This run uses the IHP SG13G2 PDK with a modified .lib file. The gates' delay, capacitance and power values were changed, so the results differ from those of the original IHP SG13G2. The other PDK files (.lef, .gds, wire RC) are unchanged.

## config.mk

```make
export PLATFORM = ihp-sg13g2
export DESIGN_NAME = ram_arbiter_2x_flat
export DESIGN_NICKNAME = d
export VERILOG_FILES = /design/src/rtl/ram_arbiter_2x_if.sv /design/src/rtl/ram_arbiter_2x.sv /design/src/flat_wrapper.sv
export SDC_FILE = /design/constraint.sdc
export NUM_CORES = 1
export LEC_CHECK = 0
export BUFFER_PORTS_ARGS = -buffer_cell sg13g2_buf_2
export CAP_MARGIN = 20
export CORE_MARGIN = 24
export CORE_UTILIZATION = 50
export DETAILED_ROUTE_END_ITERATION = 10
export GPL_TIMING_DRIVEN = 1
export LIB_FILES = /design/modified/sg13g2_stdcell_typ_1p20V_25C.lib
export PLACE_DENSITY = 0.92
export SLEW_MARGIN = 5
export SYNTH_ARGS = -nofsm -noshare
export SYNTH_HDL_FRONTEND = slang
export SYNTH_SLANG_ARGS = --single-unit
```

## constraint.sdc

```tcl
create_clock -name clk -period 7.02 [get_ports clk]
set_input_delay 2.106 -clock clk [delete_from_list [all_inputs] [get_ports clk]]
set_output_delay 2.106 -clock clk [all_outputs]
set_load 0.005 [all_outputs]
```

## src/rtl/ram_arbiter_2x_if.sv

```systemverilog
`default_nettype none
// +--------------------------------------------------------------------+
// | ram_arbiter_2x_if : two-client request bus plus the RAM port side.  |
// | Rev 1.0                                                             |
// +--------------------------------------------------------------------+
interface ram_arbiter_2x_if #(
  parameter int RAM_WIDTH  = 8,
  parameter int ADDR_WIDTH = 4
);
  logic                  c0_req;
  logic                  c0_we;
  logic [ADDR_WIDTH-1:0] c0_addr;
  logic [RAM_WIDTH-1:0]  c0_wdata;
  logic                  c0_gnt;
  logic                  c0_rvalid;
  logic [RAM_WIDTH-1:0]  c0_rdata;

  logic                  c1_req;
  logic                  c1_we;
  logic [ADDR_WIDTH-1:0] c1_addr;
  logic [RAM_WIDTH-1:0]  c1_wdata;
  logic                  c1_gnt;
  logic                  c1_rvalid;
  logic [RAM_WIDTH-1:0]  c1_rdata;

  logic                  wr_enb;
  logic [ADDR_WIDTH-1:0] wr_addr;
  logic [RAM_WIDTH-1:0]  data_in;
  logic                  rd_enb;
  logic [ADDR_WIDTH-1:0] rd_addr;
  logic [RAM_WIDTH-1:0]  data_out;

  modport slave (
    input  c0_req, c0_we, c0_addr, c0_wdata,
    input  c1_req, c1_we, c1_addr, c1_wdata,
    input  data_out,
    output c0_gnt, c0_rvalid, c0_rdata,
    output c1_gnt, c1_rvalid, c1_rdata,
    output wr_enb, wr_addr, data_in, rd_enb, rd_addr
  );

  modport master (
    output c0_req, c0_we, c0_addr, c0_wdata,
    output c1_req, c1_we, c1_addr, c1_wdata,
    output data_out,
    input  c0_gnt, c0_rvalid, c0_rdata,
    input  c1_gnt, c1_rvalid, c1_rdata,
    input  wr_enb, wr_addr, data_in, rd_enb, rd_addr
  );
endinterface
`default_nettype wire

```

## src/rtl/ram_arbiter_2x.sv

```systemverilog
`default_nettype none
// +--------------------------------------------------------------------+
// | ram_arbiter_2x : round-robin write/read arbiter for two RAM clients.|
// | Rev 1.0                                                             |
// +--------------------------------------------------------------------+
module ram_arbiter_2x #(
  parameter int RAM_WIDTH  = 8,
  parameter int RAM_DEPTH  = 16,
  parameter int ADDR_WIDTH = 4
) (
  input  wire logic       clk,
  input  wire logic       rst,
  ram_arbiter_2x_if.slave bus
);

  generate
    if (RAM_DEPTH != (1 << ADDR_WIDTH)) begin : g_depth_mismatch
      $error("RAM_DEPTH must equal 2**ADDR_WIDTH");
    end
  endgenerate

  logic                  r_wr_prio;
  logic                  r_rd_prio;
  logic                  r_rd_tag1;
  logic                  r_rd_vld2;
  logic                  r_rd_tag2;

  logic                  w_wr0, w_wr1, w_rd0, w_rd1;
  logic                  w_wr_gnt0, w_wr_gnt1, w_wr_any;
  logic                  w_rd_win0, w_rd_win1;
  logic                  w_rd_gnt0, w_rd_gnt1, w_rd_any;
  logic                  w_hazard;
  logic [ADDR_WIDTH-1:0] w_wr_addr;
  logic [ADDR_WIDTH-1:0] w_rd_addr;
  logic [RAM_WIDTH-1:0]  w_wr_data;

  assign w_wr0 = bus.c0_req &  bus.c0_we;
  assign w_wr1 = bus.c1_req &  bus.c1_we;
  assign w_rd0 = bus.c0_req & ~bus.c0_we;
  assign w_rd1 = bus.c1_req & ~bus.c1_we;

  // Priority bit set means client 1 wins a contested channel.
  assign w_wr_gnt0 = rst & w_wr0 & (~w_wr1 | ~r_wr_prio);
  assign w_wr_gnt1 = rst & w_wr1 & (~w_wr0 |  r_wr_prio);
  assign w_rd_win0 = rst & w_rd0 & (~w_rd1 | ~r_rd_prio);
  assign w_rd_win1 = rst & w_rd1 & (~w_rd0 |  r_rd_prio);

  assign w_wr_any  = w_wr_gnt0 | w_wr_gnt1;
  assign w_wr_addr = w_wr_gnt1 ? bus.c1_addr  : bus.c0_addr;
  assign w_wr_data = w_wr_gnt1 ? bus.c1_wdata : bus.c0_wdata;
  assign w_rd_addr = w_rd_win1 ? bus.c1_addr  : bus.c0_addr;

  // A same-cycle read of the address being written waits one cycle.
  assign w_hazard  = w_wr_any & (w_rd_win0 | w_rd_win1) & (w_wr_addr == w_rd_addr);
  assign w_rd_gnt0 = w_rd_win0 & ~w_hazard;
  assign w_rd_gnt1 = w_rd_win1 & ~w_hazard;
  assign w_rd_any  = w_rd_gnt0 | w_rd_gnt1;

  assign bus.c0_gnt = w_wr_gnt0 | w_rd_gnt0;
  assign bus.c1_gnt = w_wr_gnt1 | w_rd_gnt1;

  always_ff @(posedge clk or negedge rst) begin
    if (!rst) begin
      r_wr_prio     <= 1'b0;
      r_rd_prio     <= 1'b0;
      r_rd_tag1     <= 1'b0;
      r_rd_vld2     <= 1'b0;
      r_rd_tag2     <= 1'b0;
      bus.wr_enb    <= 1'b0;
      bus.wr_addr   <= '0;
      bus.data_in   <= '0;
      bus.rd_enb    <= 1'b0;
      bus.rd_addr   <= '0;
      bus.c0_rvalid <= 1'b0;
      bus.c1_rvalid <= 1'b0;
      bus.c0_rdata  <= '0;
      bus.c1_rdata  <= '0;
    end else begin
      bus.wr_enb <= w_wr_any;
      if (w_wr_any) begin
        bus.wr_addr <= w_wr_addr;
        bus.data_in <= w_wr_data;
        r_wr_prio   <= w_wr_gnt0;
      end

      bus.rd_enb <= w_rd_any;
      if (w_rd_any) begin
        bus.rd_addr <= w_rd_addr;
        r_rd_prio   <= w_rd_gnt0;
      end

      // Client tag travels alongside rd_enb until data_out is captured.
      r_rd_tag1     <= w_rd_gnt1;
      r_rd_vld2     <= bus.rd_enb;
      r_rd_tag2     <= r_rd_tag1;
      bus.c0_rvalid <= r_rd_vld2 & ~r_rd_tag2;
      bus.c1_rvalid <= r_rd_vld2 &  r_rd_tag2;
      if (r_rd_vld2 && !r_rd_tag2) bus.c0_rdata <= bus.data_out;
      if (r_rd_vld2 &&  r_rd_tag2) bus.c1_rdata <= bus.data_out;
    end
  end

endmodule
`default_nettype wire

```

## src/flat_wrapper.sv

```systemverilog
// flat-port wrapper written by rule: the top's interface ports become plain ports
module ram_arbiter_2x_flat 
#(
  parameter int RAM_WIDTH  = 8,
  parameter int RAM_DEPTH  = 16,
  parameter int ADDR_WIDTH = 4
)
  (clk, rst, bus_c0_req, bus_c0_we, bus_c0_addr, bus_c0_wdata, bus_c1_req, bus_c1_we, bus_c1_addr, bus_c1_wdata, bus_data_out, bus_c0_gnt, bus_c0_rvalid, bus_c0_rdata, bus_c1_gnt, bus_c1_rvalid, bus_c1_rdata, bus_wr_enb, bus_wr_addr, bus_data_in, bus_rd_enb, bus_rd_addr);
  ram_arbiter_2x_if #(.RAM_WIDTH(RAM_WIDTH), .ADDR_WIDTH(ADDR_WIDTH)) bus_i ();
  input  wire logic clk;
  input  wire logic rst;
  input wire logic [$bits(bus_i.c0_req)-1:0] bus_c0_req;
  input wire logic [$bits(bus_i.c0_we)-1:0] bus_c0_we;
  input wire logic [$bits(bus_i.c0_addr)-1:0] bus_c0_addr;
  input wire logic [$bits(bus_i.c0_wdata)-1:0] bus_c0_wdata;
  input wire logic [$bits(bus_i.c1_req)-1:0] bus_c1_req;
  input wire logic [$bits(bus_i.c1_we)-1:0] bus_c1_we;
  input wire logic [$bits(bus_i.c1_addr)-1:0] bus_c1_addr;
  input wire logic [$bits(bus_i.c1_wdata)-1:0] bus_c1_wdata;
  input wire logic [$bits(bus_i.data_out)-1:0] bus_data_out;
  output wire logic [$bits(bus_i.c0_gnt)-1:0] bus_c0_gnt;
  output wire logic [$bits(bus_i.c0_rvalid)-1:0] bus_c0_rvalid;
  output wire logic [$bits(bus_i.c0_rdata)-1:0] bus_c0_rdata;
  output wire logic [$bits(bus_i.c1_gnt)-1:0] bus_c1_gnt;
  output wire logic [$bits(bus_i.c1_rvalid)-1:0] bus_c1_rvalid;
  output wire logic [$bits(bus_i.c1_rdata)-1:0] bus_c1_rdata;
  output wire logic [$bits(bus_i.wr_enb)-1:0] bus_wr_enb;
  output wire logic [$bits(bus_i.wr_addr)-1:0] bus_wr_addr;
  output wire logic [$bits(bus_i.data_in)-1:0] bus_data_in;
  output wire logic [$bits(bus_i.rd_enb)-1:0] bus_rd_enb;
  output wire logic [$bits(bus_i.rd_addr)-1:0] bus_rd_addr;
  assign bus_i.c0_req = bus_c0_req;
  assign bus_i.c0_we = bus_c0_we;
  assign bus_i.c0_addr = bus_c0_addr;
  assign bus_i.c0_wdata = bus_c0_wdata;
  assign bus_i.c1_req = bus_c1_req;
  assign bus_i.c1_we = bus_c1_we;
  assign bus_i.c1_addr = bus_c1_addr;
  assign bus_i.c1_wdata = bus_c1_wdata;
  assign bus_i.data_out = bus_data_out;
  assign bus_c0_gnt = bus_i.c0_gnt;
  assign bus_c0_rvalid = bus_i.c0_rvalid;
  assign bus_c0_rdata = bus_i.c0_rdata;
  assign bus_c1_gnt = bus_i.c1_gnt;
  assign bus_c1_rvalid = bus_i.c1_rvalid;
  assign bus_c1_rdata = bus_i.c1_rdata;
  assign bus_wr_enb = bus_i.wr_enb;
  assign bus_wr_addr = bus_i.wr_addr;
  assign bus_data_in = bus_i.data_in;
  assign bus_rd_enb = bus_i.rd_enb;
  assign bus_rd_addr = bus_i.rd_addr;
  ram_arbiter_2x #(.RAM_WIDTH(RAM_WIDTH), .RAM_DEPTH(RAM_DEPTH), .ADDR_WIDTH(ADDR_WIDTH)) u_core (.clk(clk), .rst(rst), .bus(bus_i));
endmodule
```

## ihp-sg13g2_excerpts/config.mk

```make
# From ihp-sg13g2/config.mk (excerpt)
# A value set with ?= is a default, which the design's own settings replace.
export DONT_USE_CELLS += \
sg13g2_lgcp_1 \
sg13g2_sighold \
sg13g2_slgcp_1 \
sg13g2_dfrbp_2
export IO_PLACER_V ?= Metal2
export IO_PLACER_H ?= Metal3
export CORE_MARGIN ?= 17.5
export PLACE_DENSITY ?= 0.65
export MIN_ROUTING_LAYER    ?= Metal2
export MAX_ROUTING_LAYER    ?= Metal5
```

## ihp-sg13g2_excerpts/tech.lef

```lef
# From ihp-sg13g2/lef/sg13g2_tech.lef (excerpt)
LAYER Metal2
  TYPE ROUTING ;
  DIRECTION VERTICAL ;
  PITCH 0.48 ;
  WIDTH 0.20 ;
END Metal2
LAYER Metal3
  TYPE ROUTING ;
  DIRECTION HORIZONTAL ;
  PITCH 0.42 ;
  WIDTH 0.20 ;
END Metal3
LAYER Metal4
  TYPE ROUTING ;
  DIRECTION VERTICAL ;
  PITCH 0.48 ;
  WIDTH 0.20 ;
END Metal4
LAYER Metal5
  TYPE ROUTING ;
  DIRECTION HORIZONTAL ;
  PITCH 0.42 ;
  WIDTH 0.20 ;
END Metal5
# From ihp-sg13g2/lef/sg13g2_stdcell.lef (excerpt)
SITE CoreSite
  CLASS CORE ;
  SIZE 0.48 BY 3.78 ;
END CoreSite
```

## ihp-sg13g2_excerpts/setRC.tcl

```tcl
# From ihp-sg13g2/setRC.tcl (excerpt)
# Resistance in kohm and capacitance in pF, per um of wire. Final timing uses extracted values instead.
set_layer_rc -layer Metal2 -resistance 2.53519E-03 -capacitance 1.69121E-04
set_layer_rc -layer Metal3 -resistance 1.54329E-03 -capacitance 1.82832E-04
set_layer_rc -layer Metal4 -resistance 6.31424E-04 -capacitance 1.66454E-04
set_layer_rc -layer Metal5 -resistance 6.84051E-04 -capacitance 8.57431E-05
set_wire_rc -signal -resistance 2.07259E-03 -capacitance 1.73072E-04
set_wire_rc -clock -resistance 2.48603E-03 -capacitance 1.44812E-04
```

## ihp-sg13g2_excerpts/modified/cells.lib

```liberty
/* modified .lib: these are not the original PDK's values */
/* An excerpt, not the whole library; the values are the modified ones that the flow read. It holds,
   for a selection of cell families, the type with the most total area after synthesis of the first
   run. It also covers part of the worst setup path after synthesis of the first run. Some of that
   path's arcs have their delay table, with only the index points near the path's slews and loads.
   Of an arc's conditions, only those that set its delay on the path are kept. The other tables are
   samples, cut to their first index points. Everything else is left out. */
/* /design/modified/sg13g2_stdcell_typ_1p20V_25C.lib (modified) */
library (sg13g2_stdcell_typ_1p20V_25C) {
  delay_model : table_lookup;
  capacitive_load_unit (1,pf);
  leakage_power_unit : "1pW";
  time_unit : "1ns";
  voltage_unit : "1V";
  nom_voltage : 1.2;
  power_lut_template (POWER_7x7ds1) {
    variable_1 : input_transition_time;
    variable_2 : total_output_net_capacitance;
  }
  lu_table_template (TIMING_DELAY_7x7ds1) {
    variable_1 : input_net_transition;
    variable_2 : total_output_net_capacitance;
  }
  power_lut_template (passive_POWER_7x1ds1) {
    variable_1 : input_transition_time;
  }
  cell (sg13g2_a21o_1) {
    area : 12.7008;
    pin (X) {
      direction : "output";
      function : "((A1*A2)+B1)";
      timing () {
        related_pin : "A2";
        timing_sense : positive_unate;
        timing_type : combinational;
        when : "!B1";
        cell_fall (TIMING_DELAY_7x7ds1) {
          index_1 ("0.0966, 0.174, 0.3294, 0.6408");
          index_2 ("0.001, 0.0234");
          values ( \
            "0.238565, 0.356465", \
            "0.277931, 0.398321", \
            "0.336678, 0.462582", \
            "0.415344, 0.554341" \
          );
        }
      }
    }
    pin (A1) {
      direction : "input";
      capacitance : 0.00298934;
    }
    pin (A2) {
      direction : "input";
      capacitance : 0.00308807;
    }
    pin (B1) {
      direction : "input";
      capacitance : 0.00289479;
    }
  }
  cell (sg13g2_a21oi_2) {
    area : 14.5152;
    cell_leakage_power : 265.577;
    pin (Y) {
      direction : "output";
      function : "!((A1*A2)+B1)";
      timing () {
        related_pin : "B1";
        timing_sense : negative_unate;
        timing_type : combinational;
        when : "(A1 * !A2)";
        cell_rise (TIMING_DELAY_7x7ds1) {
          index_1 ("0.174, 0.3294");
          index_2 ("0.001, 0.0468");
          values ( \
            "0.146916, 0.445866", \
            "0.184124, 0.553657" \
          );
        }
      }
    }
    pin (A1) {
      direction : "input";
      capacitance : 0.00639434;
    }
    pin (A2) {
      direction : "input";
      capacitance : 0.00668831;
    }
    pin (B1) {
      direction : "input";
      capacitance : 0.00620412;
    }
  }
  cell (sg13g2_and2_1) {
    area : 9.072;
    cell_leakage_power : 71.5572;
    pin (X) {
      direction : "output";
      function : "(A*B)";
      timing () {
        related_pin : "A";
        timing_sense : positive_unate;
        timing_type : combinational;
        cell_rise (TIMING_DELAY_7x7ds1) {
          index_1 ("0.0186, 0.0966, 0.174");
          index_2 ("0.001, 0.0234");
          values ( \
            "0.0948054, 0.193167", \
            "0.140837, 0.24059", \
            "0.171044, 0.271979" \
          );
        }
      }
    }
    pin (A) {
      direction : "input";
      capacitance : 0.00213575;
    }
    pin (B) {
      direction : "input";
      capacitance : 0.00213034;
    }
  }
  cell (sg13g2_buf_1) {
    area : 7.2576;
    cell_leakage_power : 58.468;
    pin (X) {
      direction : "output";
      function : "A";
      timing () {
        related_pin : "A";
        timing_sense : positive_unate;
        timing_type : combinational;
        cell_rise (TIMING_DELAY_7x7ds1) {
          index_1 ("0.0186, 0.0966");
          index_2 ("0.001, 0.0234");
          values ( \
            "0.0616291, 0.142991", \
            "0.102888, 0.185043" \
          );
        }
      }
    }
    pin (A) {
      direction : "input";
      capacitance : 0.00219549;
    }
  }
  cell (sg13g2_dfrbpq_1) {
    area : 48.9888;
    cell_leakage_power : 301.204;
    pin (Q) {
      direction : "output";
      function : "IQ";
      timing () {
        related_pin : "CLK";
        timing_sense : non_unate;
        timing_type : rising_edge;
        cell_rise (TIMING_DELAY_7x7ds1) {
          index_1 ("0.0186, 0.0966");
          index_2 ("0.001, 0.0234, 0.039");
          values ( \
            "0.176633, 0.250358, 0.299305", \
            "0.219088, 0.293463, 0.342541" \
          );
        }
      }
    }
    pin (CLK) {
      direction : "input";
      capacitance : 0.00274198;
      internal_power () {
        rise_power (passive_POWER_7x1ds1) {
          index_1 ("0.0186, 0.0966");
          values ( \
            "0.00950025, 0.00916803" \
          );
        }
      }
    }
    pin (D) {
      direction : "input";
      capacitance : 0.00140542;
    }
    pin (RESET_B) {
      direction : "input";
      capacitance : 0.00503579;
    }
    ff (IQ,IQN) {
      clear : "RESET_B'";
      clocked_on : "CLK";
      next_state : "D";
    }
  }
  cell (sg13g2_inv_1) {
    area : 5.4432;
    cell_leakage_power : 37.8019;
    pin (Y) {
      direction : "output";
      function : "!(A)";
      timing () {
        related_pin : "A";
        timing_sense : negative_unate;
        timing_type : combinational;
        cell_rise (TIMING_DELAY_7x7ds1) {
          index_1 ("0.0186, 0.0966, 0.174");
          index_2 ("0.001, 0.0234");
          values ( \
            "0.0405125, 0.167247", \
            "0.0784718, 0.250937", \
            "0.0974348, 0.317229" \
          );
        }
      }
    }
    pin (A) {
      direction : "input";
      capacitance : 0.00220794;
    }
  }
  cell (sg13g2_mux2_1) {
    area : 18.144;
    cell_leakage_power : 226.632;
    pin (X) {
      direction : "output";
      function : "(!S*A0)+(S*A1)";
      timing () {
        related_pin : "A0";
        timing_sense : positive_unate;
        timing_type : combinational;
        cell_rise (TIMING_DELAY_7x7ds1) {
          index_1 ("0.0186, 0.0966");
          index_2 ("0.001, 0.0234");
          values ( \
            "0.153192, 0.290128", \
            "0.222054, 0.359635" \
          );
        }
      }
      internal_power () {
        related_pin : "S";
        rise_power (POWER_7x7ds1) {
          index_1 ("0.0186, 0.0966, 0.174");
          index_2 ("0.001, 0.0234, 0.039");
          values ( \
            "0.00671681, 0.00699845, 0.0070188", \
            "0.00664922, 0.00691658, 0.0069598", \
            "0.00662613, 0.0068411, 0.00688668" \
          );
        }
      }
    }
    pin (A0) {
      direction : "input";
      capacitance : 0.00305861;
    }
    pin (A1) {
      direction : "input";
      capacitance : 0.00317307;
    }
    pin (S) {
      direction : "input";
      capacitance : 0.00555534;
    }
  }
  cell (sg13g2_nand2b_1) {
    area : 9.072;
    cell_leakage_power : 149.197;
    pin (Y) {
      direction : "output";
      function : "!(!A_N*B)";
    }
    pin (A_N) {
      direction : "input";
      capacitance : 0.0019507;
    }
    pin (B) {
      direction : "input";
      capacitance : 0.00263207;
    }
  }
  cell (sg13g2_nand3b_1) {
    area : 12.7008;
    pin (Y) {
      direction : "output";
      function : "!(!A_N*B*C)";
      timing () {
        related_pin : "A_N";
        timing_sense : positive_unate;
        timing_type : combinational;
        cell_fall (TIMING_DELAY_7x7ds1) {
          index_1 ("0.0186, 0.0966");
          index_2 ("0.001, 0.0234");
          values ( \
            "0.132498, 0.372459", \
            "0.187414, 0.427408" \
          );
        }
      }
    }
    pin (A_N) {
      direction : "input";
      capacitance : 0.00193363;
    }
    pin (B) {
      direction : "input";
      capacitance : 0.00258659;
    }
    pin (C) {
      direction : "input";
      capacitance : 0.00260116;
    }
  }
  cell (sg13g2_nor2_1) {
    area : 7.2576;
    cell_leakage_power : 63.0219;
    pin (Y) {
      direction : "output";
      function : "!(A+B)";
      timing () {
        related_pin : "A";
        timing_sense : negative_unate;
        timing_type : combinational;
        cell_rise (TIMING_DELAY_7x7ds1) {
          index_1 ("0.0186, 0.0966, 0.174");
          index_2 ("0.001, 0.0234");
          values ( \
            "0.0746673, 0.307792", \
            "0.116787, 0.363191", \
            "0.139673, 0.411529" \
          );
        }
      }
      internal_power () {
        related_pin : "B";
        rise_power (POWER_7x7ds1) {
          index_1 ("0.0186, 0.0966");
          index_2 ("0.001, 0.0234");
          values ( \
            "0.00120234, 0.00142722", \
            "0.00115744, 0.00129088" \
          );
        }
      }
    }
    pin (A) {
      direction : "input";
      capacitance : 0.00246295;
    }
    pin (B) {
      direction : "input";
      capacitance : 0.00236444;
    }
  }
  cell (sg13g2_o21ai_1) {
    area : 9.072;
    cell_leakage_power : 125.374;
    pin (Y) {
      direction : "output";
      function : "!((A1+A2)*B1)";
      timing () {
        related_pin : "A1";
        timing_sense : negative_unate;
        timing_type : combinational;
        cell_fall (TIMING_DELAY_7x7ds1) {
          index_1 ("0.0966, 0.174, 0.3294");
          index_2 ("0.001, 0.0234");
          values ( \
            "0.109818, 0.264832", \
            "0.134829, 0.309447", \
            "0.167205, 0.381824" \
          );
        }
      }
      timing () {
        related_pin : "A2";
        timing_sense : negative_unate;
        timing_type : combinational;
        cell_rise (TIMING_DELAY_7x7ds1) {
          index_1 ("0.0186, 0.0966");
          index_2 ("0.001, 0.0234");
          values ( \
            "0.0877257, 0.324546", \
            "0.131846, 0.377988" \
          );
        }
      }
    }
    pin (A1) {
      direction : "input";
      capacitance : 0.00310183;
    }
    pin (A2) {
      direction : "input";
      capacitance : 0.00307335;
    }
    pin (B1) {
      direction : "input";
      capacitance : 0.00295286;
    }
  }
  cell (sg13g2_xnor2_1) {
    area : 14.5152;
    cell_leakage_power : 114.913;
    pin (Y) {
      direction : "output";
      function : "!(A^B)";
      timing () {
        related_pin : "A";
        timing_sense : non_unate;
        timing_type : combinational;
        cell_rise (TIMING_DELAY_7x7ds1) {
          index_1 ("0.0186, 0.0966");
          index_2 ("0.001, 0.0234, 0.039");
          values ( \
            "0.109336, 0.374694, 0.555457", \
            "0.164695, 0.439352, 0.620847" \
          );
        }
      }
    }
    pin (A) {
      direction : "input";
      capacitance : 0.00556557;
    }
    pin (B) {
      direction : "input";
      capacitance : 0.00503743;
    }
  }
}
```

# results with the modified .lib
### After elaboration in Yosys (flattened, before gate mapping)

Cells that the tools add are included.

| cells by class | value |
|---|---|
| equal/unequal tests | 1 |
| multiplexer cells | 3 |
| bitwise gates (word level) | 37 |
| reductions and logical operators | 3 |

Operators by type and width:

| cell | count |
|---|---|
| $and 1x1->1 | 18 |
| $not 1->1 | 10 |
| $or 1x1->1 | 9 |
| $mux 4 | 2 |
| $mux 8 | 1 |
| $eq 4x4->1 | 1 |
| $logic_and 1x1->1 | 2 |
| $logic_not 1->1 | 1 |

| storage, ports and cells | value |
|---|---|
| register bits | 41 |
| bits of input ports | 38 |
| output and inout bits | 38 |

### Logic depth before layout (Yosys ltp)

Gate-level depths: netlist of the first run.

| logic depth | value |
|---|---|
| word-level depth | 11 |
| gate-level depth with buffers | 6 |
| depth with buffers taken out | 5 |

### Worst setup path after synthesis of the first run

Ideal clock, no wire load.

| timing | value |
|---|---|
| path type | input to output |
| start | input port bus_c1_we |
| end | output port bus_c0_gnt |
| setup slack | 1.563 ns |
| stages on the path | 5 |
| data arrival time | 3.351 ns |
| buffers on the path | 0 |
| cells stage by stage | nand3b_1 > a21oi_2 > o21ai_1 > a21o_1 > o21ai_1 |

| between the ends | value |
|---|---|
| longest elaborated chain between the ends | 11 |
| elaborated cells on any way between the ends | 23 |

RTL lines:

| element | RTL line | RTL |
|---|---|---|
| start: declaration | flat_wrapper.sv:17 | `input wire logic [$bits(bus_i.c1_we)-1:0] bus_c1_we;` |
| branches (longest 10 deep; another with $mux 4) | - |  |
| $or 1x1->1 (*) | ram_arbiter_2x.sv:59 | `assign bus.c0_gnt = w_wr_gnt0 \| w_rd_gnt0;` |
| end: declaration | flat_wrapper.sv:21 | `output wire logic [$bits(bus_i.c0_gnt)-1:0] bus_c0_gnt;` |

Every way passes the cells marked *.

### Final worst setup path of the first run

| timing | value |
|---|---|
| start | input port rst |
| end | output port bus_c0_gnt |

| between the ends | value |
|---|---|
| longest elaborated chain between the ends | 8 |
| elaborated cells on any way between the ends | 18 |

RTL lines:

| element | RTL line | RTL |
|---|---|---|
| start: declaration | flat_wrapper.sv:11 | `input wire logic rst;` |
| $and 1x1->1 (on tied branches) (2 in series) | - |  |
| $mux 4 (tied with other cells) | ram_arbiter_2x.sv:49 | `assign w_wr_addr = w_wr_gnt1 ? bus.c1_addr : bus.c0_addr;` |
| $eq 4x4->1 / $and 1x1->1 (equally long branches) | ram_arbiter_2x.sv:54 | `assign w_hazard = w_wr_any & (w_rd_win0 \| w_rd_win1) & (w_wr_addr == w_rd_addr);` |
| $and 1x1->1 | ram_arbiter_2x.sv:54 |  |
| $not 1->1 | ram_arbiter_2x.sv:55 | `assign w_rd_gnt0 = w_rd_win0 & ~w_hazard;` |
| $and 1x1->1 | ram_arbiter_2x.sv:55 |  |
| $or 1x1->1 (*) | ram_arbiter_2x.sv:59 |  |

Mark *: on every way between the ends. The rest lies on a longest branch, timed or not.

### Use of the excerpt's cells after synthesis of the first run

Instances and area:

| cell type | count | area of all instances (µm²) |
|---|---|---|
| dfrbpq_1 | 41 | 2,008.5 |
| mux2_1 | 28 | 508.0 |
| nor2_1 | 26 | 188.7 |
| xnor2_1 | 4 | 58.1 |
| buf_1 | 5 | 36.3 |
| o21ai_1 | 4 | 36.3 |
| a21oi_2 | 2 | 29.0 |
| nand2b_1 | 3 | 27.2 |
| nand3b_1 | 2 | 25.4 |
| and2_1 | 2 | 18.1 |
| a21o_1 | 1 | 12.7 |
| inv_1 | 2 | 10.9 |
| types not in the excerpt (12) | 27 | 299.3 |
| all cells | 147 | 3,258.6 |

### Slew, load and delay along the worst setup path after synthesis of the first run

Ideal clock, no wire load.

| launch | value |
|---|---|
| path type | input to output |
| input arrival | 2.1060 ns |

Arcs:

| cell type | pins | edges | slew at the input (ns) | fanout | load capacitance (pF) | arc delay (ns) | output arrival (ns) |
|---|---|---|---|---|---|---|---|
| nand3b_1 | A_N -> Y | fall -> fall | 0.0000 | 2 | 0.0091 | 0.2062 | 2.3122 |
| a21oi_2 | B1 -> Y | fall -> rise | 0.1758 | 5 | 0.0256 | 0.3082 | 2.6204 |
| o21ai_1 | A1 -> Y | rise -> fall | 0.2704 | 3 | 0.0129 | 0.2611 | 2.8816 |
| a21o_1 | A2 -> X | fall -> fall | 0.1832 | 2 | 0.0061 | 0.3089 | 3.1904 |
| o21ai_1 | A2 -> Y | fall -> rise | 0.0700 | 1 | 0.0050 | 0.1602 | 3.3506 |

| end of the path | value |
|---|---|
| data arrival time | 3.3506 ns |
| required time | 4.9140 ns |
| setup slack | 1.5634 ns |

# results with the modified .lib
==> results of run 1 <==
## synthesized netlist by cell type
| library cell | n | share of area, % |
|---|---|---|
| nand3b_1 | 2 | 0.78 |
| a21o_1 | 1 | 0.39 |
| nor2b_1 | 2 | 0.56 |
| and2_1 | 2 | 0.56 |
| nand3_1 | 2 | 0.56 |
| nand2_1 | 3 | 0.67 |
| a22oi_1 | 2 | 0.67 |
| nand2b_1 | 3 | 0.84 |
| nor2b_2 | 1 | 0.39 |
| inv_2 | 1 | 0.22 |
| mux2_1 | 28 | 16 |
| a221oi_1 | 1 | 0.45 |
| inv_1 | 2 | 0.33 |
| and3_1 | 1 | 0.39 |
| mux2_2 | 4 | 2.4 |
| o21ai_1 | 4 | 1.1 |
| dfrbpq_1 | 41 | 62 |
| a21oi_1 | 1 | 0.28 |
| buf_1 | 5 | 1.1 |
| nor3_1 | 8 | 2.2 |
| xnor2_1 | 4 | 1.8 |
| a21oi_2 | 2 | 0.89 |
| nor2_1 | 26 | 5.8 |
| nand4_1 | 1 | 0.33 |
## per-layer routing
metal   vias up  wire length (um)
Metal2      617              3250
Metal5        -                 0
Metal3       20              3220
Metal4        0                97
Metal1      740                 -
## cells by family after synthesis
kind of cell    count (synthesis)  synth area share, %
xor+xnor                        4                 1.78
buf+inv                         8                 1.67
compound gates                 11                 3.78
simple gates                   51                 13.1
flops                          41                 61.6
mux                            32                 18.0
## power breakdown
part,switching [W],internal [W],total [W]
Combinational,0.0000342,0.0000435,0.0000777
Sequential,0.0000145,0.000316,0.000331
Clock,0.0000490,0.0000624,0.000112
## stage by stage
| stage | utilization (%) | area (sq um) | power [W] | hold WS, ps | cells |
|---|---|---|---|---|---|
| floorplan | - | 3260 | 0.000361 | 208 | 147 |
| global placement | 65.6 | 4000 | 0.000412 | 225 | 230 |
| detailed placement | 65.6 | 4000 | 0.000415 | 221 | 230 |
| CTS | 68.8 | 4190 | 0.000526 | 240 | 246 |
| global route | 68.8 | 4190 | 0.000545 | 241 | 246 |
| finish | 68.8 | 4190 | 0.000520 | 236 | 246 |
## final timing paths
kind	endpoint	slack (ps)
worst min register to register	u_core.r_rd_tag2	240
worst max register to register	u_core.bus.rd_addr[2]	5100
worst max-delay path	bus_c0_gnt	920
worst min-delay path	u_core.r_rd_tag2	240
min in group asynchronous	u_core.r_rd_prio	2260
max in group asynchronous	u_core.bus.wr_enb	4110
## critical path, cell delays in order
cell and delay, ps:
buf_2 70, buf_1 190, nand3b_1 290, a21oi_2 390, o21ai_1 320, a21o_1 340
o21ai_1 150, buf_2 140
## sequential cells by signal, indices dropped and copies added (netlist names)
name,count
u_core.r_rd_prio,1
u_core.bus.c1_rdata,8
u_core.bus.c1_rvalid,1
u_core.bus.rd_enb,1
u_core.bus.wr_enb,1
u_core.r_rd_tag2,1
u_core.r_wr_prio,1
u_core.r_rd_vld2,1
u_core.bus.c0_rdata,8
u_core.bus.wr_addr,4
u_core.bus.c0_rvalid,1
u_core.bus.data_in,8
u_core.bus.rd_addr,4
u_core.r_rd_tag1,1
## layout make-up
| class | instances | area share (%) |
|---|---|---|
| flip-flops and latches | 41 | 47.9 |
| multi-input cells | 98 | 28.5 |
| inverters | 3 | 0.433 |
| repair buffers | 88 | 18.5 |
| clock buffers | 16 | 4.63 |
==> results_tabular.tex, run 1 <==
\begin{tabular}{lr}
\hline
Metric & Value \\
\hline
\multicolumn{2}{l}{\textbf{Timing}} \\
\quad Worst Tran Pin Value & 346 ps \\
\quad Shortest clock period the worst path allows after layout & 6100 ps \\
\quad Slack of the critical path & 922 ps \\
\quad Setup repair after global routing missed its margin & false \\
\quad Setup TNS & 0 ps \\
\quad Number of max-slew violations in the final report & 0 \\
\quad Worst setup skew after layout & 3.63 ps \\
\quad Final critical-path share of the clock period & 86.9\% \\
\quad Fmax achieved & 0.164 GHz \\
\quad Max-fanout violation count & 0 \\
\quad Hold Vio Cnt, Final & 0 \\
\quad Worst rel slew slack & 86.2\% \\
\quad Setup-violating endpoint count in the final report & 0 \\
\multicolumn{2}{l}{\textbf{Clock network}} \\
\quad Total of cells resized after clock tree synthesis & 0 \\
\quad Clock-pin slew of the registers on the worst-case setup and hold paths & 50 ps \\
\quad Clock latency reported for the late side of the worst-skew pair & 270 ps \\
\quad Number of buffers inserted for hold repair after clock tree synthesis & 0 \\
\quad Postcts setup bufs & 0 \\
\quad Clock tree from TritonCTS & built \\
\quad Max Buffers Root-to-Sink & 2 \\
\quad Number of CTS-inserted buffers & 9 \\
\quad H-tree lvl count & 3 \\
\quad Library cell used as clock root buffer & buf\_4 \\
\quad Clk sink count & 41 \\
\multicolumn{2}{l}{\textbf{Layout}} \\
\quad Flip-flop and latch area & 0.00201 sq mm \\
\quad Fraction of layout instances using a drive strength above 1 & 40.2\% \\
\quad Nets & 279 \\
\quad Post-synthesis to final-layout area growth & 28.6\% \\
\quad Layout fillers & 287 \\
\quad Leading cell types in the layout, fill and taps excluded & 82 x buf\_2, 41 x dfrbpq\_1, 28 x mux2\_1 \\
\quad Diodes inserted & 0 \\
\quad Area used by multi-input combinational logic & 0.00120 sq mm \\
\quad Most common cell after layout, fill and taps aside & buf\_2 \\
\multicolumn{2}{l}{\textbf{Synth}} \\
\quad Post-synthesis average cell area & 22.2 sq um \\
\quad Synth Net Count & 185 \\
\quad Synth Warn \# & 1 \\
\quad Netlist Area Pre-Place & 0.00326 sq mm \\
\quad Number of instances in the synthesized netlist & 147 \\
\quad Proportion of synthesized chip area in sequential cells & 61.6\% \\
\quad Flop and latch count out of synthesis & 41 \\
\quad Distinct cell type count after synthesis & 24 \\
\multicolumn{2}{l}{\textbf{Global routing}} \\
\quad Metal4 usage in global routing & 0\% \\
\quad Overall global routing resource usage & 5.42\% \\
\quad Largest net degree at the start of global routing & 9 \\
\quad Via count of the first global-routing pass & 1,457 \\
\quad Most used routing layer in global routing & Metal2 \\
\quad Metal3 track demand over resource in global routing & 9.26\% \\
\quad Metal2 capacity usage during global routing & 12.8\% \\
\quad Number of antenna violations at the first check in global routing & 0 \\
\quad Grt ovf & 0 \\
\quad Global-route wire length before repair & 9.61 mm \\
\multicolumn{2}{l}{\textbf{Min path}} \\
\quad Worst Min Path Start & u\_core.r\_rd\_tag1 \\
\quad Tightest Hold Check Type & register to register \\
\quad Hold Path Cell Cnt & 0 \\
\multicolumn{2}{l}{\textbf{Floorplanning}} \\
\quad Tap cell instance count & 0 \\
\quad Horizontal die dimension & 129 um \\
\quad Core Footprint & 0.00610 sq mm \\
\quad Number of placement rows & 20 \\
\quad Top Ports & 76 \\
\quad Starting density of the core & 53.5\% \\
\quad Die area & 0.0166 sq mm \\
\quad Die boundary height & 129 um \\
\multicolumn{2}{l}{\textbf{Routing}} \\
\quad DRC marker count from the first detailed-route iteration & 64 \\
\quad Vias per std cell & 5.60 \\
\quad First-pass iteration count of the detailed router & 4 \\
\quad Routed via count & 1,377 \\
\quad Final antenna-violating net count & 0 \\
\quad DRC violation count after routing & 0 \\
\quad Total detailed-routing wirelength & 6.57 mm \\
\quad Routed WL per cell & 26.7 um \\
\multicolumn{2}{l}{\textbf{Setup path}} \\
\quad Worst setup path start & rst \\
\quad Type of destination of the critical path & output port \\
\quad Critical path type & primary input to output port \\
\quad Kind of launch point of the worst setup path & primary input \\
\quad Worst Reg-to-Reg Cells & 5 \\
\quad Top fanout value on the critical path & 8 \\
\quad Reg-to-reg startpoint & u\_core.r\_wr\_prio \\
\quad Required time at the worst-slack endpoint & 4910 ps \\
\quad Crit path DAT & 3990 ps \\
\multicolumn{2}{l}{\textbf{Placement}} \\
\quad Half-perimeter wire length after detailed placement & 5.57 mm \\
\quad Port-buffer cells & 75 \\
\quad Pre-CTS setup slack & 972 ps \\
\quad Routability Congestion & 0.539 \\
\multicolumn{2}{l}{\textbf{Status}} \\
\quad Status & complete, no violations \\
\multicolumn{2}{l}{\textbf{Pwr}} \\
\quad Power density over the cells & 124 mW/mm\^{}2 \\
\quad Leakage power total & 86.9 nW \\
\quad Max VDD drop & 0.647 mV \\
\multicolumn{2}{l}{\textbf{Run}} \\
\quad Count of max-cap constraint violations & 0 \\
\hline
\end{tabular}
Power figures use the tool's default switching activity.
==> run 2, diff against run 1 <==
--- a/config.mk
+++ b/config.mk
@@ -7,12 +7,13 @@
 export LEC_CHECK = 0
 export BUFFER_PORTS_ARGS = -buffer_cell sg13g2_buf_2
 export CAP_MARGIN = 20
+export CORE_ASPECT_RATIO = 0.6
 export CORE_MARGIN = 24
-export CORE_UTILIZATION = 50
+export CORE_UTILIZATION = 49
 export DETAILED_ROUTE_END_ITERATION = 10
 export GPL_TIMING_DRIVEN = 1
 export LIB_FILES = /design/modified/sg13g2_stdcell_typ_1p20V_25C.lib
-export PLACE_DENSITY = 0.92
+export PLACE_DENSITY = 0.91
 export SLEW_MARGIN = 5
 export SYNTH_ARGS = -nofsm -noshare
 export SYNTH_HDL_FRONTEND = slang
==> constraint.sdc (replaced) <==
create_clock -name clk -period 6.4 [get_ports clk]
set_input_delay 1.92 -clock clk [delete_from_list [all_inputs] [get_ports clk]]
set_output_delay 1.92 -clock clk [all_outputs]
set_load 0.005 [all_outputs]
# results with the modified .lib
==> results_tabular.tex, run 2 (synthesis results as in run 1) <==
\begin{tabular}{lr}
\hline
Metric & Value \\
\hline
\multicolumn{2}{l}{\textbf{Timing}} \\
\quad Number of max-slew violations in the final report & 0 (unchanged) \\
\quad Setup TNS & 0 ps (unchanged) \\
\quad Fmax achieved & 0.181 GHz \\
\quad Max-fanout violation count & 0 (unchanged) \\
\quad Worst setup skew after layout & 2.82 ps (-0.817 ps) \\
\quad Final critical-path share of the clock period & 86.3\% \\
\quad Worst Tran Pin Value & 339 ps (-6.49 ps) \\
\quad Hold Vio Cnt, Final & 0 (unchanged) \\
\quad Shortest clock period the worst path allows after layout & 5520 ps \\
\quad Worst rel slew slack & 86.5\% (+0.26 points) \\
\quad Setup repair after global routing missed its margin & false \\
\quad Setup-violating endpoint count in the final report & 0 (unchanged) \\
\multicolumn{2}{l}{\textbf{Setup path}} \\
\quad Required time at the worst-slack endpoint & 4480 ps (-430 ps) \\
\quad Crit path DAT & 3600 ps (-390 ps) \\
\quad Crit-path max cell delay & 380 ps (about the same) \\
\quad Critical path type & primary input to output port \\
\quad Type of destination of the critical path & output port \\
\quad Top fanout value on the critical path & 7 (-1) \\
\quad Kind of launch point of the worst setup path & primary input \\
\quad Critical-path cell with the highest stage delay & a21oi\_2 \\
\quad Crit-path cells & buf\_2 > nand3b\_1 > a21oi\_2 > o21ai\_1 > a21o\_1 > o21ai\_1 > buf\_2 \\
\multicolumn{2}{l}{\textbf{Layout}} \\
\quad Leading cell types in the layout, fill and taps excluded & 82 x buf\_2, 41 x dfrbpq\_1, 28 x mux2\_1 \\
\quad Nets & 278 (-0.36\%) \\
\quad Fraction of layout instances using a drive strength above 1 & 40.4\% (+0.16 points) \\
\quad Most common cell after layout, fill and taps aside & buf\_2 \\
\quad Registers with the highest flip-flop counts & u\_core.bus.c0\_rdata (8), u\_core.bus.c1\_rdata (8), u\_core.bus.data\_in (8) \\
\quad Post-synthesis to final-layout area growth & 28.4\% \\
\quad Non-filler instance count after layout & 245 (-0.41\%) \\
\quad Diodes inserted & 0 (unchanged) \\
\multicolumn{2}{l}{\textbf{Global routing}} \\
\quad Number of antenna violations at the first check in global routing & 0 (unchanged) \\
\quad Via count of the first global-routing pass & 1,515 (+4.0\%) \\
\quad Largest net degree at the start of global routing & 9 (unchanged) \\
\quad Overall global routing resource usage & 5.96\% (+0.54 points) \\
\quad Grt ovf & 0 (unchanged) \\
\quad Global-route wire length before repair & 10.9 mm (+13\%) \\
\multicolumn{2}{l}{\textbf{Routing}} \\
\quad DRC marker count from the first detailed-route iteration & 105 (+64\%) \\
\quad Routed via count & 1,383 (+0.44\%) \\
\quad Total detailed-routing wirelength & 7.19 mm (+9.4\%) \\
\quad Metal3 WL post-DR & 4.01 mm (+24\%) \\
\quad Final antenna-violating net count & 0 (unchanged) \\
\quad Routed length on Metal4 & 39 um (-60\%) \\
\quad Routed WL per cell & 29.3 um (+9.9\%) \\
\quad First-pass iteration count of the detailed router & 4 (unchanged) \\
\quad DRC violation count after routing & 0 (unchanged) \\
\quad Highest metal layer with signal wires & Metal4 \\
\quad Routed length on Metal2 & 3.14 mm (-3.5\%) \\
\quad Vias per std cell & 5.64 (+0.85\%) \\
\multicolumn{2}{l}{\textbf{Clock network}} \\
\quad Clock latency reported for the late side of the worst-skew pair & 280 ps (about the same) \\
\quad Number of CTS-inserted buffers & 9 (unchanged) \\
\quad H-tree lvl count & 3 (unchanged) \\
\quad Clock tree from TritonCTS & built \\
\quad Library cell used as clock root buffer & buf\_4 \\
\quad Clk sink count & 41 (unchanged) \\
\quad Number of buffers inserted for hold repair after clock tree synthesis & 0 (unchanged) \\
\quad Max Buffers Root-to-Sink & 2 (unchanged) \\
\quad Postcts setup bufs & 0 (unchanged) \\
\quad Total of cells resized after clock tree synthesis & 0 (unchanged) \\
\quad Clock-pin slew of the registers on the worst-case setup and hold paths & 50 ps (about the same) \\
\multicolumn{2}{l}{\textbf{Pwr}} \\
\quad Net switching component of the power & 0.000111 W (+13\%) \\
\quad Fraction of power consumed by the clock network & 21.5\% (about the same) \\
\quad Leakage power total & 96.4 nW (+11\%) \\
\quad Internal power consumption & 0.000463 W (+9.7\%) \\
\quad Power density over the cells & 137 mW/mm\^{}2 (+11\%) \\
\quad Max VDD drop & 1.13 mV (+74\%) \\
\quad Switching power share of the total & 19.3\% (+0.49 points) \\
\quad Power share of the sequential group & 63.4\% (-0.2 points) \\
\quad Combinational share of power & 15.2\% (+0.3 points) \\
\multicolumn{2}{l}{\textbf{Status}} \\
\quad Status & complete, no violations \\
\multicolumn{2}{l}{\textbf{Placement}} \\
\quad Routability Congestion & 0.581 (+7.9\%) \\
\quad Half-perimeter wire length after detailed placement & 6.10 mm (+9.6\%) \\
\quad Cell total after placement & 229 (-0.43\%) \\
\quad Port-buffer cells & 75 (unchanged) \\
\multicolumn{2}{l}{\textbf{Floorplanning}} \\
\quad Top Ports & 76 (unchanged) \\
\quad Tap cell instance count & 0 (unchanged) \\
\quad Die area & 0.0170 sq mm (+2.8\%) \\
\quad Core Footprint & 0.00636 sq mm (+4.3\%) \\
\quad Number of placement rows & 16 (-20\%) \\
\quad Starting density of the core & 51.3\% (-2.2 points) \\
\quad Die boundary height & 111 um (-14\%) \\
\quad Horizontal die dimension & 153 um (+19\%) \\
\multicolumn{2}{l}{\textbf{Run}} \\
\quad Count of max-cap constraint violations & 0 (unchanged) \\
\multicolumn{2}{l}{\textbf{Min path}} \\
\quad Tightest Hold Check Type & register to register \\
\hline
\end{tabular}
==> run 2: changes by cell type in the layout (fill, tap and decap cells not counted), sizes merged <==
cell  previous run  this run
buf            104       103
==> run 2: area by class of cell <==
cell class | instances | area [sq um]
Fill cell | 306 | 2170
Sequential cell | 41 | 2010
Multi-Input combinational cell | 98 | 1200
Timing Repair Buffer | 87 | 767
Clock buffer | 16 | 194
Inverter | 3 | 18.1
==> run 2: critical path, delay by kind of cell <==
family,cells,cell delay (ps)
and+or+nand+nor,1,260
buffers and inverters,2,250
AOI/OAI and AO/OA,4,1180
==> run 2: final timing paths <==
path                                           to             start  slack (ps)  cells past startpoint
setup / recovery                       bus_c0_gnt               rst         880                      7
min in group asynchronous   u_core.bus.data_in[1]               rst        1880                      1
setup reg to reg            u_core.bus.rd_addr[2]  u_core.r_wr_prio        4380                      5
hold reg to reg                  u_core.r_rd_tag2  u_core.r_rd_tag1         230                      0
hold / removal                   u_core.r_rd_tag2  u_core.r_rd_tag1         230                      0
max in group asynchronous  u_core.bus.c0_rdata[1]               rst        3580                      4
==> run 2: power by group through the flow <==
stage           logic, W  registers (W)  clock network (W)
2_1_floorplan  0.0000300       0.000366                  0
3_3_place_gp   0.0000869       0.000367                  0
3_5_place_dp   0.0000888       0.000368                  0
4_1_cts        0.0000888       0.000365           0.000127
5_1_grt        0.0000968       0.000368           0.000137
6_report       0.0000871       0.000364           0.000123
==> run 2: per-stage QoR <==
| step | power (W) | hold WS (ps) | util (%) | setup WS, ps | instance area [sq um] |
|---|---|---|---|---|---|
| final | 0.000574 | 226 | 65.8 | 877 | 4180 |
| after global routing | 0.000602 | 237 | 65.8 | 734 | 4180 |
| after global placement | 0.000454 | 211 | 62.8 | 965 | 3990 |
| after detailed placement | 0.000457 | 211 | 62.8 | 940 | 3990 |
| after floorplan | 0.000396 | 208 | - | 1320 | 3260 |
| after CTS | 0.000581 | 227 | 65.8 | 937 | 4180 |
==> run 2: per-layer routing <==
metal	track usage, %	vias to the layer above
Metal1	-	730
Metal2	11.9	637
Metal3	11.9	16
Metal4	0	0
Metal5	0	-
==> run 3, diff against run 2 <==
==> constraint.sdc (replaced) <==
create_clock -name clk -period 6.4 [get_ports clk]
set_input_delay 1.92 -clock clk [delete_from_list [all_inputs] [get_ports clk]]
set_output_delay 1.92 -clock clk [all_outputs]
set_load 0.02 [all_outputs]
# results with the modified .lib
==> results_tabular.tex, run 3 (synthesis results as in run 1) <==
\begin{tabular}{lr}
\hline
Metric & Value \\
\hline
\multicolumn{2}{l}{\textbf{Status}} \\
\quad Status & complete, no violations \\
\multicolumn{2}{l}{\textbf{Setup path}} \\
\quad Type of destination of the critical path & output port \\
\quad Reg-to-reg startpoint & u\_core.r\_wr\_prio \\
\quad Worst r2r dst & u\_core.bus.rd\_addr[3] \\
\quad Required time at the worst-slack endpoint & 4480 ps (about the same) \\
\quad Kind of launch point of the worst setup path & primary input \\
\quad Top fanout value on the critical path & 7 (unchanged) \\
\quad Crit path DAT & 3680 ps (+80 ps) \\
\quad Critical path type & primary input to output port \\
\quad Worst Reg-to-Reg Cells & 5 (unchanged) \\
\quad Internal reg-to-reg setup slack & 4390 ps (about the same) \\
\quad Worst setup path start & rst \\
\multicolumn{2}{l}{\textbf{Layout}} \\
\quad Diodes inserted & 0 (unchanged) \\
\quad Nets & 279 (+0.36\%) \\
\quad Fraction of layout instances using a drive strength above 1 & 40.2\% (-0.16 points) \\
\quad Leading cell types in the layout, fill and taps excluded & 82 x buf\_2, 41 x dfrbpq\_1, 28 x mux2\_1 \\
\quad Most common cell after layout, fill and taps aside & buf\_2 \\
\quad Post-synthesis to final-layout area growth & 28.6\% \\
\quad Registers with the highest flip-flop counts & u\_core.bus.c0\_rdata (8), u\_core.bus.c1\_rdata (8), u\_core.bus.data\_in (8) \\
\quad Area used by multi-input combinational logic & 0.00120 sq mm (unchanged) \\
\quad Flip-flop and latch area & 0.00201 sq mm (unchanged) \\
\quad Final design area excluding fillers & 0.00419 sq mm (+0.17\%) \\
\quad Layout fillers & 326 (+6.5\%) \\
\quad Final Util & 65.9\% (+0.11 points) \\
\multicolumn{2}{l}{\textbf{Routing}} \\
\quad Routed WL per cell & 28.5 um (-2.7\%) \\
\quad Vias per std cell & 5.72 (+1.3\%) \\
\quad Final antenna-violating net count & 0 (unchanged) \\
\quad DRC violation count after routing & 0 (unchanged) \\
\quad Routed via count & 1,407 (+1.7\%) \\
\quad First-pass iteration count of the detailed router & 4 (unchanged) \\
\quad DRC marker count from the first detailed-route iteration & 70 (-33\%) \\
\quad Total detailed-routing wirelength & 7.02 mm (-2.3\%) \\
\multicolumn{2}{l}{\textbf{Timing}} \\
\quad Final critical-path share of the clock period & 87.5\% (+1.2 points) \\
\quad Slack of the critical path & 801 ps (-76.0 ps) \\
\quad Worst Tran Pin Value & 344 ps (+4.67 ps) \\
\quad Setup-violating endpoint count in the final report & 0 (unchanged) \\
\quad Hold Vio Cnt, Final & 0 (unchanged) \\
\quad Worst setup skew after layout & 4.01 ps (+1.19 ps) \\
\quad Setup repair after global routing missed its margin & false \\
\quad Max-fanout violation count & 0 (unchanged) \\
\quad Setup TNS & 0 ps (unchanged) \\
\quad Number of max-slew violations in the final report & 0 (unchanged) \\
\quad Worst rel slew slack & 86.3\% (-0.19 points) \\
\quad Fmax achieved & 0.179 GHz (-1.4\%) \\
\quad Shortest clock period the worst path allows after layout & 5600 ps (+76.0 ps) \\
\multicolumn{2}{l}{\textbf{Clock network}} \\
\quad Clock tree from TritonCTS & built \\
\quad Postcts setup bufs & 0 (unchanged) \\
\quad Clock-pin slew of the registers on the worst-case setup and hold paths & 50 ps (about the same) \\
\quad Number of CTS-inserted buffers & 9 (unchanged) \\
\quad H-tree lvl count & 3 (unchanged) \\
\quad Number of buffers inserted for hold repair after clock tree synthesis & 0 (unchanged) \\
\quad Max Buffers Root-to-Sink & 2 (unchanged) \\
\quad Clk sink count & 41 (unchanged) \\
\quad Library cell used as clock root buffer & buf\_4 \\
\quad Clock latency reported for the late side of the worst-skew pair & 290 ps (about the same) \\
\quad Total of cells resized after clock tree synthesis & 0 (unchanged) \\
\multicolumn{2}{l}{\textbf{Placement}} \\
\quad Placed cell areas & 0.00400 sq mm (+0.18\%) \\
\quad Port-buffer cells & 75 (unchanged) \\
\quad Pre-CTS setup slack & 849 ps (-91.4 ps) \\
\quad Half-perimeter wire length after detailed placement & 5.86 mm (-3.9\%) \\
\quad Routability Congestion & 0.588 (+1.2\%) \\
\multicolumn{2}{l}{\textbf{Floorplanning}} \\
\quad Core Footprint & 0.00636 sq mm (unchanged) \\
\quad Die area & 0.0170 sq mm (unchanged) \\
\quad Die boundary height & 111 um (unchanged) \\
\quad Number of placement rows & 16 (unchanged) \\
\quad Tap cell instance count & 0 (unchanged) \\
\quad Top Ports & 76 (unchanged) \\
\quad Horizontal die dimension & 153 um (unchanged) \\
\quad Starting density of the core & 51.3\% (unchanged) \\
\multicolumn{2}{l}{\textbf{Global routing}} \\
\quad Overall global routing resource usage & 5.72\% (-0.23 points) \\
\quad Metal2 capacity usage during global routing & 11.6\% (-0.32 points) \\
\quad Global-route wire length before repair & 10.5 mm (-3.6\%) \\
\quad Largest net degree at the start of global routing & 9 (unchanged) \\
\quad Grt ovf & 0 (unchanged) \\
\quad Number of antenna violations at the first check in global routing & 0 (unchanged) \\
\quad Metal3 track demand over resource in global routing & 11.3\% (-0.59 points) \\
\quad Most used routing layer in global routing & Metal2 \\
\quad Via count of the first global-routing pass & 1,542 (+1.8\%) \\
\quad Metal4 usage in global routing & 0.0269\% (+0.027 points) \\
\multicolumn{2}{l}{\textbf{Min path}} \\
\quad Hold Path Cell Cnt & 0 (unchanged) \\
\quad Worst Min Path Start & u\_core.r\_rd\_tag1 \\
\quad Hold worst-path end & u\_core.r\_rd\_tag2 \\
\quad Tightest Hold Check Type & register to register \\
\multicolumn{2}{l}{\textbf{Pwr}} \\
\quad Max VDD drop & 1.02 mV (-9.2\%) \\
\quad Leakage power total & 94.5 nW (-2.0\%) \\
\quad Power density over the cells & 143 mW/mm\^{}2 (+4.6\%) \\
\quad Power, Total & 0.000601 W (+4.8\%) \\
\multicolumn{2}{l}{\textbf{Run}} \\
\quad Count of max-cap constraint violations & 0 (unchanged) \\
\hline
\end{tabular}
[run 3: cell types whose count changed in the layout (fill, tap and decap cells not counted)]
| cell | delta |
|---|---|
| buf_1 | +1 |
[run 3: layout make-up]
| type | count | share of cell area [%] |
|---|---|---|
| multi-input cells | 98 | 28.5 |
| inverters | 3 | 0.433 |
| clock buffers | 16 | 4.63 |
| flip-flops and latches | 41 | 47.9 |
| repair buffers | 88 | 18.5 |
[run 3: report_power, final]
part / internal (W) / switching, W
combinational: 0.0000484 / 0.0000644
sequential: 0.000347 / 0.0000171
clock: 0.0000684 / 0.0000559
total: 0.000464 / 0.000137
[run 3: stage by stage]
step | hold WS (ps) | instances
5_1_grt | 244 | 246
6_report | 229 | 246
3_5_place_dp | 211 | 230
2_1_floorplan | 208 | 147
3_3_place_gp | 210 | 230
4_1_cts | 228 | 246
[run 3: layer usage]
metal | vias up | part of all wire [%] | wire length [um]
Metal1 | 739 | - | -
Metal2 | 642 | 44 | 3060
Metal3 | 26 | 55 | 3880
Metal4 | 0 | 1.2 | 85
Metal5 | - | 0 | 0
[run 3: critical path, stage by stage]
cell,delay (ps)
buf_2,110
nand3b_1,260
a21oi_2,390
o21ai_1,320
a21o_1,340
o21ai_1,160
buf_2,170
[run 3: worst max-delay path by stage]
| stage | slack [ps] | depth (start not counted) | end |
|---|---|---|---|
| floorplan | 1150 | 5 | bus_c0_gnt |
| global placement | 980 | 7 | bus_c0_gnt |
| detailed placement | 850 | 7 | bus_c0_gnt |
| CTS | 850 | 7 | bus_c0_gnt |
| global route | 710 | 7 | bus_c0_gnt |
| finish | 800 | 7 | bus_c0_gnt |
